[src/rtl/wb_csr_slave.sv]
// wb_csr_slave: Wishbone CSR front end for a byte engine; define WB_CSR_IRQ_EN to enable the interrupt
module wb_csr_slave #(
  parameter int ADDR_WIDTH = 2,
  parameter int DATA_WIDTH = 8,
  parameter int NUM_BUSES  = 16
) (
  input  logic                  clk_i,
  input  logic                  rst_i,
  input  logic                  cyc_i,
  input  logic                  stb_i,
  input  logic                  we_i,
  input  logic [ADDR_WIDTH-1:0] adr_i,
  input  logic [DATA_WIDTH-1:0] dat_i,
  output logic [DATA_WIDTH-1:0] dat_o,
  output logic                  ack_o,
  output logic                  irq_o,
  output logic                  cmd_valid_o,
  input  logic                  cmd_ready_i,
  output logic [2:0]            cmd_o,
  output logic [7:0]            wdata_o,
  output logic [3:0]            bus_sel_o,
  input  logic                  done_i,
  input  logic [2:0]            done_stat_i,
  input  logic [7:0]            rdata_i,
  input  logic                  bb_i,
  input  logic                  bc_i,
  input  logic [7:0]            fsmr_i
);
  localparam logic [1:0] IDLE  = 2'd0;
  localparam logic [1:0] ISSUE = 2'd1;
  localparam logic [1:0] WAIT  = 2'd2;
  localparam logic [4:0] BUS_LIMIT = 5'(NUM_BUSES);

  logic [1:0] state;
  logic       en, ie, irq, ack;
  logic [3:0] bus, stat;
  logic [2:0] cmd;
  logic [7:0] tx, rx, dat, rd_mux;
  logic       acc, wr, rd, wr_csr, wr_dpr, wr_cmdr, idle_en, cmd_go, cmd_bad, e_off, fin;

  assign acc     = cyc_i & stb_i & ~ack;
  assign wr      = acc & we_i;
  assign rd      = acc & ~we_i;
  assign wr_csr  = wr & (adr_i == 2'd0);
  assign wr_dpr  = wr & (adr_i == 2'd1);
  assign wr_cmdr = wr & (adr_i == 2'd2);
  assign idle_en = en & (state == IDLE);
  assign cmd_go  = wr_cmdr & idle_en & ~(dat_i[2] & dat_i[1]);
  assign cmd_bad = wr_cmdr & idle_en & dat_i[2] & dat_i[1];
  assign e_off   = wr_csr & ~dat_i[7];
  assign fin     = (state == WAIT) & done_i;
  assign rd_mux  = adr_i == 2'd0 ? {en, ie, bb_i, bc_i, bus} :
                   adr_i == 2'd1 ? rx :
                   adr_i == 2'd2 ? {stat, 4'b0000} : fsmr_i;

  assign dat_o       = dat;
  assign ack_o       = ack;
  assign irq_o       = irq;
  assign cmd_valid_o = state == ISSUE;
  assign cmd_o       = cmd;
  assign wdata_o     = tx;
  assign bus_sel_o   = bus;

  // Bus handshake: one-cycle ack per accepted strobe, read data only in the ack cycle
  always_ff @(posedge clk_i or negedge rst_i)
    if (!rst_i) begin
      ack <= 1'b0;
      dat <= '0;
    end else begin
      ack <= acc;
      dat <= rd ? rd_mux : '0;
    end

  // CSR enable and bus select; out-of-range bus numbers leave the selection untouched
  always_ff @(posedge clk_i or negedge rst_i)
    if (!rst_i) begin
      en  <= 1'b0;
      bus <= '0;
    end else begin
      en  <= wr_csr ? dat_i[7] : en;
      bus <= (wr_csr && {1'b0, dat_i[3:0]} < BUS_LIMIT) ? dat_i[3:0] : bus;
    end

  // Data path: tx byte from DPR writes, rx byte captured on command completion
  always_ff @(posedge clk_i or negedge rst_i)
    if (!rst_i) begin
      tx <= '0;
      rx <= '0;
    end else begin
      tx <= wr_dpr ? dat_i : tx;
      rx <= fin ? rdata_i : rx;
    end

  // Command FSM: dropping E abandons any command in flight
  always_ff @(posedge clk_i or negedge rst_i)
    if (!rst_i) state <= IDLE;
    else state <= e_off ? IDLE :
                  state == IDLE  ? (cmd_go ? ISSUE : IDLE) :
                  state == ISSUE ? (cmd_ready_i ? WAIT : ISSUE) :
                  state == WAIT  ? (done_i ? IDLE : WAIT) : IDLE;

  // Command code and status {DON, NAK, AL, ERR}; an illegal code reports ERR alone
  always_ff @(posedge clk_i or negedge rst_i)
    if (!rst_i) begin
      cmd  <= '0;
      stat <= '0;
    end else begin
      cmd  <= cmd_go ? dat_i[2:0] : cmd;
      stat <= cmd_go ? 4'b0000 : cmd_bad ? 4'b0001 : fin ? {1'b1, done_stat_i} : stat;
    end

`ifdef WB_CSR_IRQ_EN
  logic rd_cmdr;
  assign rd_cmdr = rd & (adr_i == 2'd2);

  // Level interrupt: new DON/ERR wins over a simultaneous CMDR read, E or IE off wins over all
  always_ff @(posedge clk_i or negedge rst_i)
    if (!rst_i) begin
      ie  <= 1'b0;
      irq <= 1'b0;
    end else begin
      ie  <= wr_csr ? dat_i[6] : ie;
      irq <= (e_off | (wr_csr & ~dat_i[6])) ? 1'b0 :
             (ie & (fin | cmd_bad)) ? 1'b1 :
             rd_cmdr ? 1'b0 : irq;
    end
`else
  assign ie  = 1'b0;
  assign irq = 1'b0;
`endif
endmodule

[config.mk]
export PLATFORM = ihp-sg13g2
export DESIGN_NAME = wb_csr_slave
export DESIGN_NICKNAME = d
export VERILOG_FILES = /design/src/rtl/wb_csr_slave.sv
export SDC_FILE = /design/constraint.sdc
export NUM_CORES = 1
export LEC_CHECK = 0
export BUFFER_PORTS_ARGS = -buffer_cell sg13g2_buf_1
export CAP_MARGIN = 20
export CORE_ASPECT_RATIO = 2
export CORE_UTILIZATION = 40
export DETAILED_ROUTE_END_ITERATION = 8
export PLACE_DENSITY = 0.77
export SKIP_LAST_GASP = 1
export SLEW_MARGIN = 20
export SYNTH_ARGS = -nofsm -noshare
export SYNTH_HDL_FRONTEND = slang
export SYNTH_SLANG_ARGS = --single-unit
[constraint.sdc]
create_clock -name clk_i -period 1.54 [get_ports clk_i]
set_input_delay 0.154 -clock clk_i [delete_from_list [all_inputs] [get_ports clk_i]]
set_output_delay 0.154 -clock clk_i [all_outputs]
set_load 0.01 [all_outputs]
Word level (Yosys, flattened, before mapping)
Index checks and enable logic that the tools add are counted.
- muxes and demuxes: 14
- bitwise operators: 19
- reductions and logical operators: 3
- eq/ne operators: 4
- operators with widths (operator ; count):
    2-to-1 mux 8 bit ; 4
    AND 1 bit ; 15
    2-to-1 mux 2 bit ; 6
    2-to-1 mux 4 bit ; 3
    == test 2 x 1 -> 1 bit (second input constant) ; 2
    == test 2 bit (second input constant) ; 2
    zero test 2 bit ; 2
    NOT 1 bit ; 4
    nonzero test 3 bit ; 1
    2-to-1 mux 1 bit ; 1
- flip-flop bits (word level): 39
- output and inout port bits: 26
- input bits: 38
- word-level logic and storage cells: 49

Logic depth before layout (Yosys ltp)
Gate-level depths: netlist of run 1.
- depth after elaboration: 9
- depth in mapped cells: 5
- gate-level depth less buffers: 4

Worst setup path after synthesis of run 1
Ideal clock, no wire load.
- path type: reg-to-reg
- from: register ack (netlist: ack_o)
- to: register tx[0] (netlist: wdata_o[0])
- library setup time: 0.122 ns
- required time: 1.418 ns
- clock period less this slack: 1.055 ns
- path buffers: 1
- cell stages (with the launch flop): 6
- data arrival time: 0.933 ns
- setup slack: 0.485 ns
- cells stage by stage: dfrbpq_1 > nand3b_1 > buf_4 > or2_1 > nor3_2 > mux2_1
- cells in the longest elaborated chain, start to end: 4
- ends and longest elaborated chain (item ; line ; RTL):
    start, declared ; 35 ; logic en, ie, irq, ack;
    start signal, assigned ; 67 ; ack <= 1'b0;
    start signal, assigned ; 70 ; ack <= acc;
    NOT 1 bit ; 41 ; assign acc = cyc_i & stb_i & ~ack;
    AND 1 bit ; 41 ;
    AND 1 bit ; 42 ; assign wr = acc & we_i;
    AND 1 bit ; 45 ; assign wr_dpr = wr & (adr_i == 2'd1);
    end signal, assigned ; 90 ; tx <= wr_dpr ? dat_i : tx;
    end, declared ; 38 ; logic [7:0] tx, rx, dat, rd_mux;
No other way between the ends.
A chain may end at the register's enable or synchronous reset.

Worst setup path after layout of run 1
- from: register ack (netlist: ack_o)
- to: register state[1]
- cells in the longest elaborated chain, start to end: 6
- ends and longest elaborated chain (item ; line ; RTL):
    NOT 1 bit ; 41 ;
    AND 1 bit ; 41 ;
    AND 1 bit ; 42 ;
    AND 1 bit ; 44 ; assign wr_csr = wr & (adr_i == 2'd0);
    AND 1 bit ; 50 ; assign e_off = wr_csr & ~dat_i[7];
    2-to-1 mux 2 bit ; 97 ; else state <= e_off ? IDLE :
    end signal, assigned ; 97 ;
    end, declared ; 34 ; logic [1:0] state;
No other way between the ends.

==> impl_metrics.toml, run 1 <==
[setup_path]
worstSetupPathType = "flop to flop"
startpoint_type = "flop"
cpMaxStageDelayCell = "nor4_2"
end_kind = "flop"
ff2ff_path_depth = 5
crit_fanout = 6
path_delay_family = "simple AND/OR/NAND/NOR gates"
cp-startpoint = "ack_o"
path_cells = "nand3b_1, buf_1, nor4_2, nor2b_1, nor2_1"
required_ns = 1.65
worstPathBufferInverterCount = 1
cp.arrival_ns = 1.27
slowest_delay_ns = 0.32
r2r_start = "ack_o"
crit_cells = 5

[global_route]
grt_pass1_vias = 1263
grt_overflow = 0
antenna_found_initial = 0
grt_first_pass_wirelength_um = 9140
grt_max_degree = 9
grt_usage_pct = 5.93

[finish]
final_common_cell = "buf_1"
antennaDiodeCount = 0
final_cell_mix = "buf_1 (74), dfrbpq_1 (39), mux2_1 (29), buf_4 (9)"
areaGrowthSynthToFinish_pct = 20.4
post_route_cells_drive_above_1_share_pct = 6.67
final_nets = 249
fillers = 441
layout.cells.non_filler = 210

[sta]
slew_viol_final = 0
skew_ns = 0.00232
fmax_ghz = 0.862
fin_crit_sh_pct = 75.3
final_hold_viol_count = 0
setup_viol = 0
grt_setup_unrepaired = "no"
drv_fanout = 0
tns_ns = 0
maxSlewHeadroom_pct = 85.0
period_minus_slack_ns = 1.16
worst_pin_slew_ns = 0.377
finalWorstSetupSlack_ns = 0.380

[clock_tree]
ctsResizeCount = 0
postCtsHoldBufs = 0
cts_tree = "built"
clk_latency_ns = 0.22
clkTransAtPathRegs_ns = 0.04
cts_buffer_depth = 2
clockRootBuffer = "buf_4"
post-cts-setup-buffer-count = 0
clkSinkCount = 39
htreeDepth = 3
cts_inserted_buffers = 9

[yosys]
synth_mux_area_share_pct = 20.8
yosys_warnings = 1
syn_nets = 168
synth_compound_area_share_pct = 4.46
synth_comb_area_leader = "multiplexers"
ys_ff_latch = 39
syn_avg_cell_area_um2 = 23.7
yosysSeqAreaShare_pct = 61.9
synth-xor-area-share_pct = 0
syn_inst = 130
syn_area_um2 = 3090
yosys.area_share.simple_pct = 9.99
synth.distinct_cells = 23

[route]
dr_wl_metal4_um = 15
drtIter0Drc = 88
drc = 0
first_pass_iters = 4
viasPerCell = 5.53
wl_per_cell_um = 28.9
via_count = 1162
wl_metal2_um = 3850
wl_metal3_um = 2200
routed_wirelength_um = 6070
ant_nets = 0

[floorplan]
placementRows = 32
ios = 64
start_util_pct = 41.5
nWellTaps = 0
die_width_um = 97.1
die_h_um = 159
dieArea_um2 = 15500
core_um2 = 7430

[power]
pwr-share-seq_pct = 70.0
p_switching_mw = 0.382
sw_frac_of_total_pct = 16.6
combinationalPowerShare_pct = 11.5
power_density_nw_per_um2 = 621
intPower_mw = 1.93
clockPowerShare_pct = 18.6
leakagePower_nw = 246
peakVddDrop_mv = 12.1

[worst_hold_path]
hold_path_depth = 3
hp-start = "done_stat_i[2]"
hp-class = "input pin to flop"

[place]
pre_cts_ws_ns = 0.382
gp_congestion = 0.490
dp_hpwl_um = 5080
port_buffers = 62
dpl.cell_count = 200

[job]
cap_violations = 0

[status]
status = "completed"
path summary, 6_finish.rpt:
kind                            slack (ns)           end
worst max-delay path                  0.38      state[1]
worst min-delay path                  0.09       stat[2]
worst max register to register        0.38      state[1]
worst min register to register        0.30      cmd_o[2]
max in group asynchronous             0.90  bus_sel_o[0]
min in group asynchronous             0.27      state[1]
registers in the layout, indices dropped and copies added, names as in the netlist, 2 cells and up:
name	cells
bus_sel_o	4
cmd_o	3
dat_o	8
rx	8
stat	4
state	2
wdata_o	8
Yosys cell counts (all sizes together):
cell / n / area, µm²
or2: 1 / 9.07
nand2: 7 / 50.8
a21oi: 6 / 54.4
mux4: 3 / 114
o21ai: 2 / 18.1
nor2b: 8 / 72.6
and2: 2 / 18.1
and3: 1 / 12.7
a22oi: 6 / 65.1
buf: 5 / 52.6
nand3b: 1 / 12.7
nor3: 4 / 43.5
mux2: 29 / 526
nor4: 1 / 21.8
tielo: 1 / 7.26
nor2: 8 / 58.1
nand2b: 1 / 9.07
dfrbpq: 39 / 1910
inv: 5 / 29.0
routing by layer:
layer,GRT usage (%),vias to the layer above,part of all wire [%]
Metal5,0,-,0
Metal2,17.2,510,63
Metal4,0,0,0.25
Metal3,7.62,2,36
Metal1,-,650,-
power by group through the flow:
stage | registers [mW] | logic (mW) | clock network (mW)
floorplan | 1.64 | 0.134 | 0
global placement | 1.63 | 0.265 | 0
detailed placement | 1.63 | 0.270 | 0
CTS | 1.62 | 0.272 | 0.438
global route | 1.63 | 0.293 | 0.482
finish | 1.62 | 0.265 | 0.428
worst min-delay path, stage by stage:
cell and delay [ns]:
buf_1 0.05, nand2_1 0.03, o21ai_1 0.04
through the flow:
step | area [µm²] | total power, mW | hold WS [ns] | utilization (%)
after CTS | 3720 | 2.33 | 0.0850 | 50.0
after detailed placement | 3580 | 1.90 | 0.286 | 48.2
after global placement | 3570 | 1.90 | 0.271 | 48.1
final | 3720 | 2.31 | 0.0921 | 50.0
after global routing | 3720 | 2.41 | 0.0726 | 50.0
after floorplan | 3090 | 1.77 | 0.250 | -
layout make-up:
class                   count  area (µm²)  area share, %
clock buffers               9         131           3.52
clock inverters             1        5.44          0.146
inverters                   5        29.0          0.781
multi-input cells          80        1090           29.2
flip-flops and latches     39        1910           51.4
tie cells                   1        7.26          0.195
repair buffers             75         546           14.7
cell families (layout without fill, tap and decap cells):
family	after synthesis	after routing
muxes	32	32
buffers and inverters	10	90
DFF	39	39
AOI/OAI and AO/OA	14	14
other	1	1
and+or+nand+nor	34	34
No activity file was read; power rests on OpenSTA's default activity.
==> run 2, diff against run 1 <==
--- a/config.mk
+++ b/config.mk
@@ -5,12 +5,13 @@
 export SDC_FILE = /design/constraint.sdc
 export NUM_CORES = 1
 export LEC_CHECK = 0
+export ABC_AREA = 1
 export BUFFER_PORTS_ARGS = -buffer_cell sg13g2_buf_1
 export CAP_MARGIN = 20
 export CORE_ASPECT_RATIO = 2
 export CORE_UTILIZATION = 40
 export DETAILED_ROUTE_END_ITERATION = 8
-export PLACE_DENSITY = 0.77
+export PLACE_DENSITY = 0.76
 export SKIP_LAST_GASP = 1
 export SLEW_MARGIN = 20
 export SYNTH_ARGS = -nofsm -noshare
==> constraint.sdc (replaced) <==
create_clock -name clk_i -period 1.2 [get_ports clk_i]
set_input_delay 0.12 -clock clk_i [delete_from_list [all_inputs] [get_ports clk_i]]
set_output_delay 0.12 -clock clk_i [all_outputs]
set_load 0.01 [all_outputs]
==> impl_metrics.toml, run 2 <==
[status]
status = "completed"

[route]
drc = 0
wl_metal3_um = 2280
routed_wirelength_um = 6500
dr_wl_metal4_um = 78
ant_nets = 0
wl_per_cell_um = 24.3
viasPerCell = 5.39
via_count = 1440
wl_metal2_um = 4140
first_pass_iters = 4
drtIter0Drc = 100

[yosys]
netlist.area_leader.share_pct = 59.7
synth.distinct_cells = 24
ys_ff_latch = 39
ys.flop_type = "dfrbpq_1"
syn_avg_cell_area_um2 = 17.4
syn_area_um2 = 3200
syn_inst = 184
syn_nets = 222
yosys_warnings = 1
synth_top_area_cell = "dfrbpq_1"
synth_common_cells = "dfrbpq_1 (39), nand2_1 (37), inv_1 (22)"
synth_most_common_cell = "dfrbpq_1"
yosysSeqAreaShare_pct = 59.7
ys_top_cells_by_area = "dfrbpq_1 (60%), nand2_1 (8.4%), a21oi_1 (5.4%), mux2_1 (4.5%), o21ai_1 (4.2%)"

[sta]
skew_ns = 0.00537
fmax_ghz = 1.02
maxSlewHeadroom_pct = 89.1
worst_pin_slew_ns = 0.274
tns_ns = 0
grt_setup_unrepaired = "no"
slew_viol_final = 0
drv_fanout = 0
final_hold_viol_count = 0
setup_viol = 0
period_minus_slack_ns = 0.981
fin_crit_sh_pct = 81.8

[floorplan]
dieArea_um2 = 15900
placementRows = 33
die_h_um = 162
nWellTaps = 0
die_width_um = 98.3
core_um2 = 7840
start_util_pct = 40.8
ios = 64

[worst_hold_path]
hp-class = "input pin to flop"

[place]
port_buffers = 62
dpl.cell_count = 257
gp_congestion = 0.512
dp_hpwl_um = 5420

[global_route]
grt_overflow = 0
antenna_found_initial = 0
grt_pass1_vias = 1503
grt_usage_pct = 6.19
grt_first_pass_wirelength_um = 10100
grt_max_degree = 9

[finish]
multi_input_area_um2 = 1080
utilization_pct = 49.0
fillers = 485
antennaDiodeCount = 0
areaGrowthSynthToFinish_pct = 20.1
post_route_cells_drive_above_1_share_pct = 7.49
final_cell_mix = "buf_1 (74), dfrbpq_1 (39), nand2_1 (37), inv_1 (23), a21oi_1 (19)"
final_common_cell = "buf_1"
layout.cells.non_filler = 267
regArea_um2 = 1910
final_nets = 306

[setup_path]
path_delay_family = "simple AND/OR/NAND/NOR gates"
worstPathBufferInverterCount = 1
crit_fanout = 8
worstSetupPathType = "flop to flop"
cp.arrival_ns = 1.08
slowest_delay_ns = 0.24
cpMaxStageDelayCell = "nor3_2"
path_cells = "nor3_2, nand2_2, buf_4, o21ai_1"
required_ns = 1.30
end_kind = "flop"
startpoint_type = "flop"

[clock_tree]
clkTransAtPathRegs_ns = 0.04
cts_tree = "built"
clockRootBuffer = "buf_4"
clk_latency_ns = 0.23
cts_buffer_depth = 2
postCtsHoldBufs = 0
ctsResizeCount = 0
cts_inserted_buffers = 9
clkSinkCount = 39
htreeDepth = 3
post-cts-setup-buffer-count = 0

[power]
leakagePower_nw = 262
power_density_nw_per_um2 = 808
peakVddDrop_mv = 6.07

[job]
cap_violations = 0
run 2: changes by cell type after synthesis, sizes merged, moves of 4 or more:
| cell | change |
|---|---|
| nand2 | +33 |
| a22oi | -4 |
| mux2 | -21 |
| a21oi | +13 |
| nand3 | +9 |
| nand2b | +8 |
| inv | +18 |
| nor2b | -5 |
| o21ai | +13 |
run 2: tightest hold or removal path: cells and delay by family:
family	cells	cell delay [ns]
AND/OR/NAND/NOR	2	0.07
buffers and inverters	1	0.06
run 2: cell type report:
cell class                      instances  area share (%)
Clock buffer                            9            3.40
Clock inverter                          1           0.142
Inverter                               23            3.40
Multi-Input combinational cell        116            28.0
Sequential cell                        39            49.7
Tie cell                                1           0.189
Timing Repair Buffer                   78            15.2
run 2: logic make-up after synthesis:
kind of cell              count (synthesis)  synth area share (%)
buffers and inverters                    28                  6.52
other                                     1                 0.227
DFF                                      39                  59.7
and+or+nand+nor                          71                  18.3
AOI/OAI and AO/OA                        36                  10.3
xor gates and xnor gates                  1                 0.453
muxes                                     8                  4.53
run 2: final timing paths:
| check | slack, ns | startpoint | cells past startpoint | end |
|---|---|---|---|---|
| max | 0.22 | ack_o | 4 | wdata_o[4] |
| min | 0.06 | cyc_i | 3 | ack_o |
| max reg2reg | 0.22 | ack_o | 4 | wdata_o[4] |
| min reg2reg | 0.29 | wdata_o[7] | 2 | wdata_o[7] |
| max in group asynchronous | 0.64 | rst_i | 3 | cmd_o[2] |
| min in group asynchronous | 0.19 | rst_i | 1 | dat_o[1] |
run 2: per-layer routing:
layer | vias up | share of wire [%] | track usage, %
Metal1 | 789 | - | -
Metal2 | 634 | 64 | 19.2
Metal3 | 17 | 35 | 6.97
Metal4 | 0 | 1.2 | 0
Metal5 | - | 0 | 0
run 2: through the flow:
stage | hold WS (ns) | power (mW) | setup slack (ns) | area [µm²]
2_1_floorplan | 0.213 | 2.38 | 0.351 | 3200
3_3_place_gp | 0.276 | 2.55 | 0.198 | 3710
3_5_place_dp | 0.279 | 2.57 | 0.169 | 3710
4_1_cts | 0.0581 | 3.12 | 0.210 | 3840
5_1_grt | 0.0459 | 3.23 | 0.139 | 3840
6_report | 0.0581 | 3.11 | 0.219 | 3840
run 2: power breakdown:
group	internal, mW	total (mW)	switching (mW)
clock network	0.277	0.564	0.287
logic	0.179	0.381	0.202
registers	2.08	2.16	0.0839
==> run 3, diff against run 2 <==
--- a/config.mk
+++ b/config.mk
@@ -5,13 +5,13 @@
 export SDC_FILE = /design/constraint.sdc
 export NUM_CORES = 1
 export LEC_CHECK = 0
-export ABC_AREA = 1
+export ABC_AREA = 0
 export BUFFER_PORTS_ARGS = -buffer_cell sg13g2_buf_1
 export CAP_MARGIN = 20
 export CORE_ASPECT_RATIO = 2
 export CORE_UTILIZATION = 40
 export DETAILED_ROUTE_END_ITERATION = 8
-export PLACE_DENSITY = 0.76
+export PLACE_DENSITY = 0.79
 export SKIP_LAST_GASP = 1
 export SLEW_MARGIN = 20
 export SYNTH_ARGS = -nofsm -noshare
==> constraint.sdc (replaced) <==
create_clock -name clk_i -period 0.9 [get_ports clk_i]
set_input_delay 0.09 -clock clk_i [delete_from_list [all_inputs] [get_ports clk_i]]
set_output_delay 0.09 -clock clk_i [all_outputs]
set_load 0.01 [all_outputs]
==> impl_metrics.toml, run 3 (same netlist as run 1, synthesis figures left out) <==
[sta]
setup_viol = 15
finalWorstSetupSlack_ns = -0.0864
slew_viol_final = 0
period_minus_slack_ns = 0.986
drv_fanout = 0
skew_ns = 0.00715
final_hold_viol_count = 0
timing.hold.ws_ns = 0.0198
worst_pin_slew_ns = 0.217
fin_crit_sh_pct = 110
grt_setup_unrepaired = "yes"
fmax_ghz = 1.01
tns_ns = -0.830
maxSlewHeadroom_pct = 91.4

[place]
pre_cts_ws_ns = -0.0475
dp_hpwl_um = 5370
gp_congestion = 0.487
dpl-instance-area_um2 = 3800
dpl.cell_count = 218
port_buffers = 62

[global_route]
grt_first_pass_wirelength_um = 9680
grt_pass1_vias = 1356
antenna_found_initial = 0
grt_usage_pct = 6.14
grt_overflow = 0
grt_max_degree = 9

[finish]
finalInstanceArea_um2 = 4090
post_route_cells_drive_above_1_share_pct = 16.5
final_common_cell = "buf_1"
antennaDiodeCount = 0
final_cell_mix = "buf_1 (88), dfrbpq_1 (38), mux2_1 (29), buf_4 (10), nor2_1 (8)"
utilization_pct = 55.1
layout.cells.non_filler = 237
final_nets = 270
areaGrowthSynthToFinish_pct = 32.6

[floorplan]
nWellTaps = 0
die_width_um = 97.1
die_h_um = 159
dieArea_um2 = 15500
ios = 64
start_util_pct = 41.5
core_um2 = 7430
placementRows = 32

[setup_path]
cpMaxStageDelayCell = "dfrbpq_2"
required_ns = 1.01
startpoint_type = "flop"
cpMostUsedCell = "buf_2"
slowest_delay_ns = 0.19
cp.arrival_ns = 1.10
worstSetupPathType = "flop to flop"
crit_fanout = 3
path_cells = "nand3b_1, buf_2, nor4_2, buf_2, mux2_1"
end_kind = "flop"

[worst_hold_path]
hp-class = "input pin to flop"

[clock_tree]
clk_latency_ns = 0.22
cts_buffer_depth = 2
clkTransAtPathRegs_ns = 0.04
htreeDepth = 3
clkSinkCount = 39
cts_inserted_buffers = 9
cts_tree = "built"
clockRootBuffer = "buf_4"

[power]
power_density_nw_per_um2 = 1010
peakVddDrop_mv = 5.74
leakagePower_nw = 232
report.power.total_mw = 4.12

[route]
drtIter0Drc = 58
viasPerCell = 5.36
drc = 0
routed_wirelength_um = 6570
via_count = 1270
ant_nets = 0
wl_per_cell_um = 27.7
first_pass_iters = 4

[status]
failed_checks = "setup timing"
status = "finished with violations"

[job]
cap_violations = 0
run 3: changes by cell type in the layout (fill, tap and decap cells not counted), moves of 7 or more:
cell,change
nand2_1,-32
mux2_1,+21
inv_1,-19
a21oi_1,-14
buf_1,+14
o21ai_1,-13
nand3_1,-9
nand2b_1,-8
buf_8,+7
run 3: cell type report:
class                      count  area [µm²]
multi-input combinational     80        1130
clock buffer                  15         174
clock inverter                 1        5.44
timing repair buffer          96         829
tie                            1        7.26
sequential                    39        1910
inverter                       5        30.8
fill                         408        3340
run 3: critical path, delay by kind of cell, from the launching register on:
kind / cells / cell delay, ns
AND/OR/NAND/NOR: 2 / 0.28
buffers and inverters: 2 / 0.26
flip-flops: 1 / 0.19
multiplexers: 1 / 0.16
run 3: power by group:
part	total, mW	switching [mW]	internal (mW)
clock	0.843	0.399	0.444
sequential	2.77	0.0896	2.68
combinational	0.511	0.224	0.287
total	4.12	0.712	3.41
run 3: path summary, 6_finish.rpt:
path | slack (ns) | endpoint | startpoint | cells after the start
worst max-delay path | -0.09 | en | ack_o | 5
worst max register to register | -0.09 | en | ack_o | 5
worst min register to register | 0.28 | cmd_o[2] | cmd_o[2] | 2
min in group asynchronous | 0.14 | bus_sel_o[0] | rst_i | 2
worst min-delay path | 0.02 | stat[1] | done_stat_i[1] | 3
max in group asynchronous | 0.47 | wdata_o[6] | rst_i | 3
run 3: what timing repair did:
action	in CTS	in global routing
cloned	0	0
setup buffers	0	4
pin swaps	1	7
gates resized for setup	5	15
hold buffers	0	0
endpoints found under the setup margin	23	37
run 3: routing by layer:
| layer | track usage, % | routed length, µm | up-vias |
|---|---|---|---|
| Metal1 | - | - | 700 |
| Metal2 | 18.3 | 4310 | 553 |
| Metal3 | 7.57 | 2180 | 17 |
| Metal4 | 0 | 89 | 0 |
| Metal5 | 0 | 0 | - |
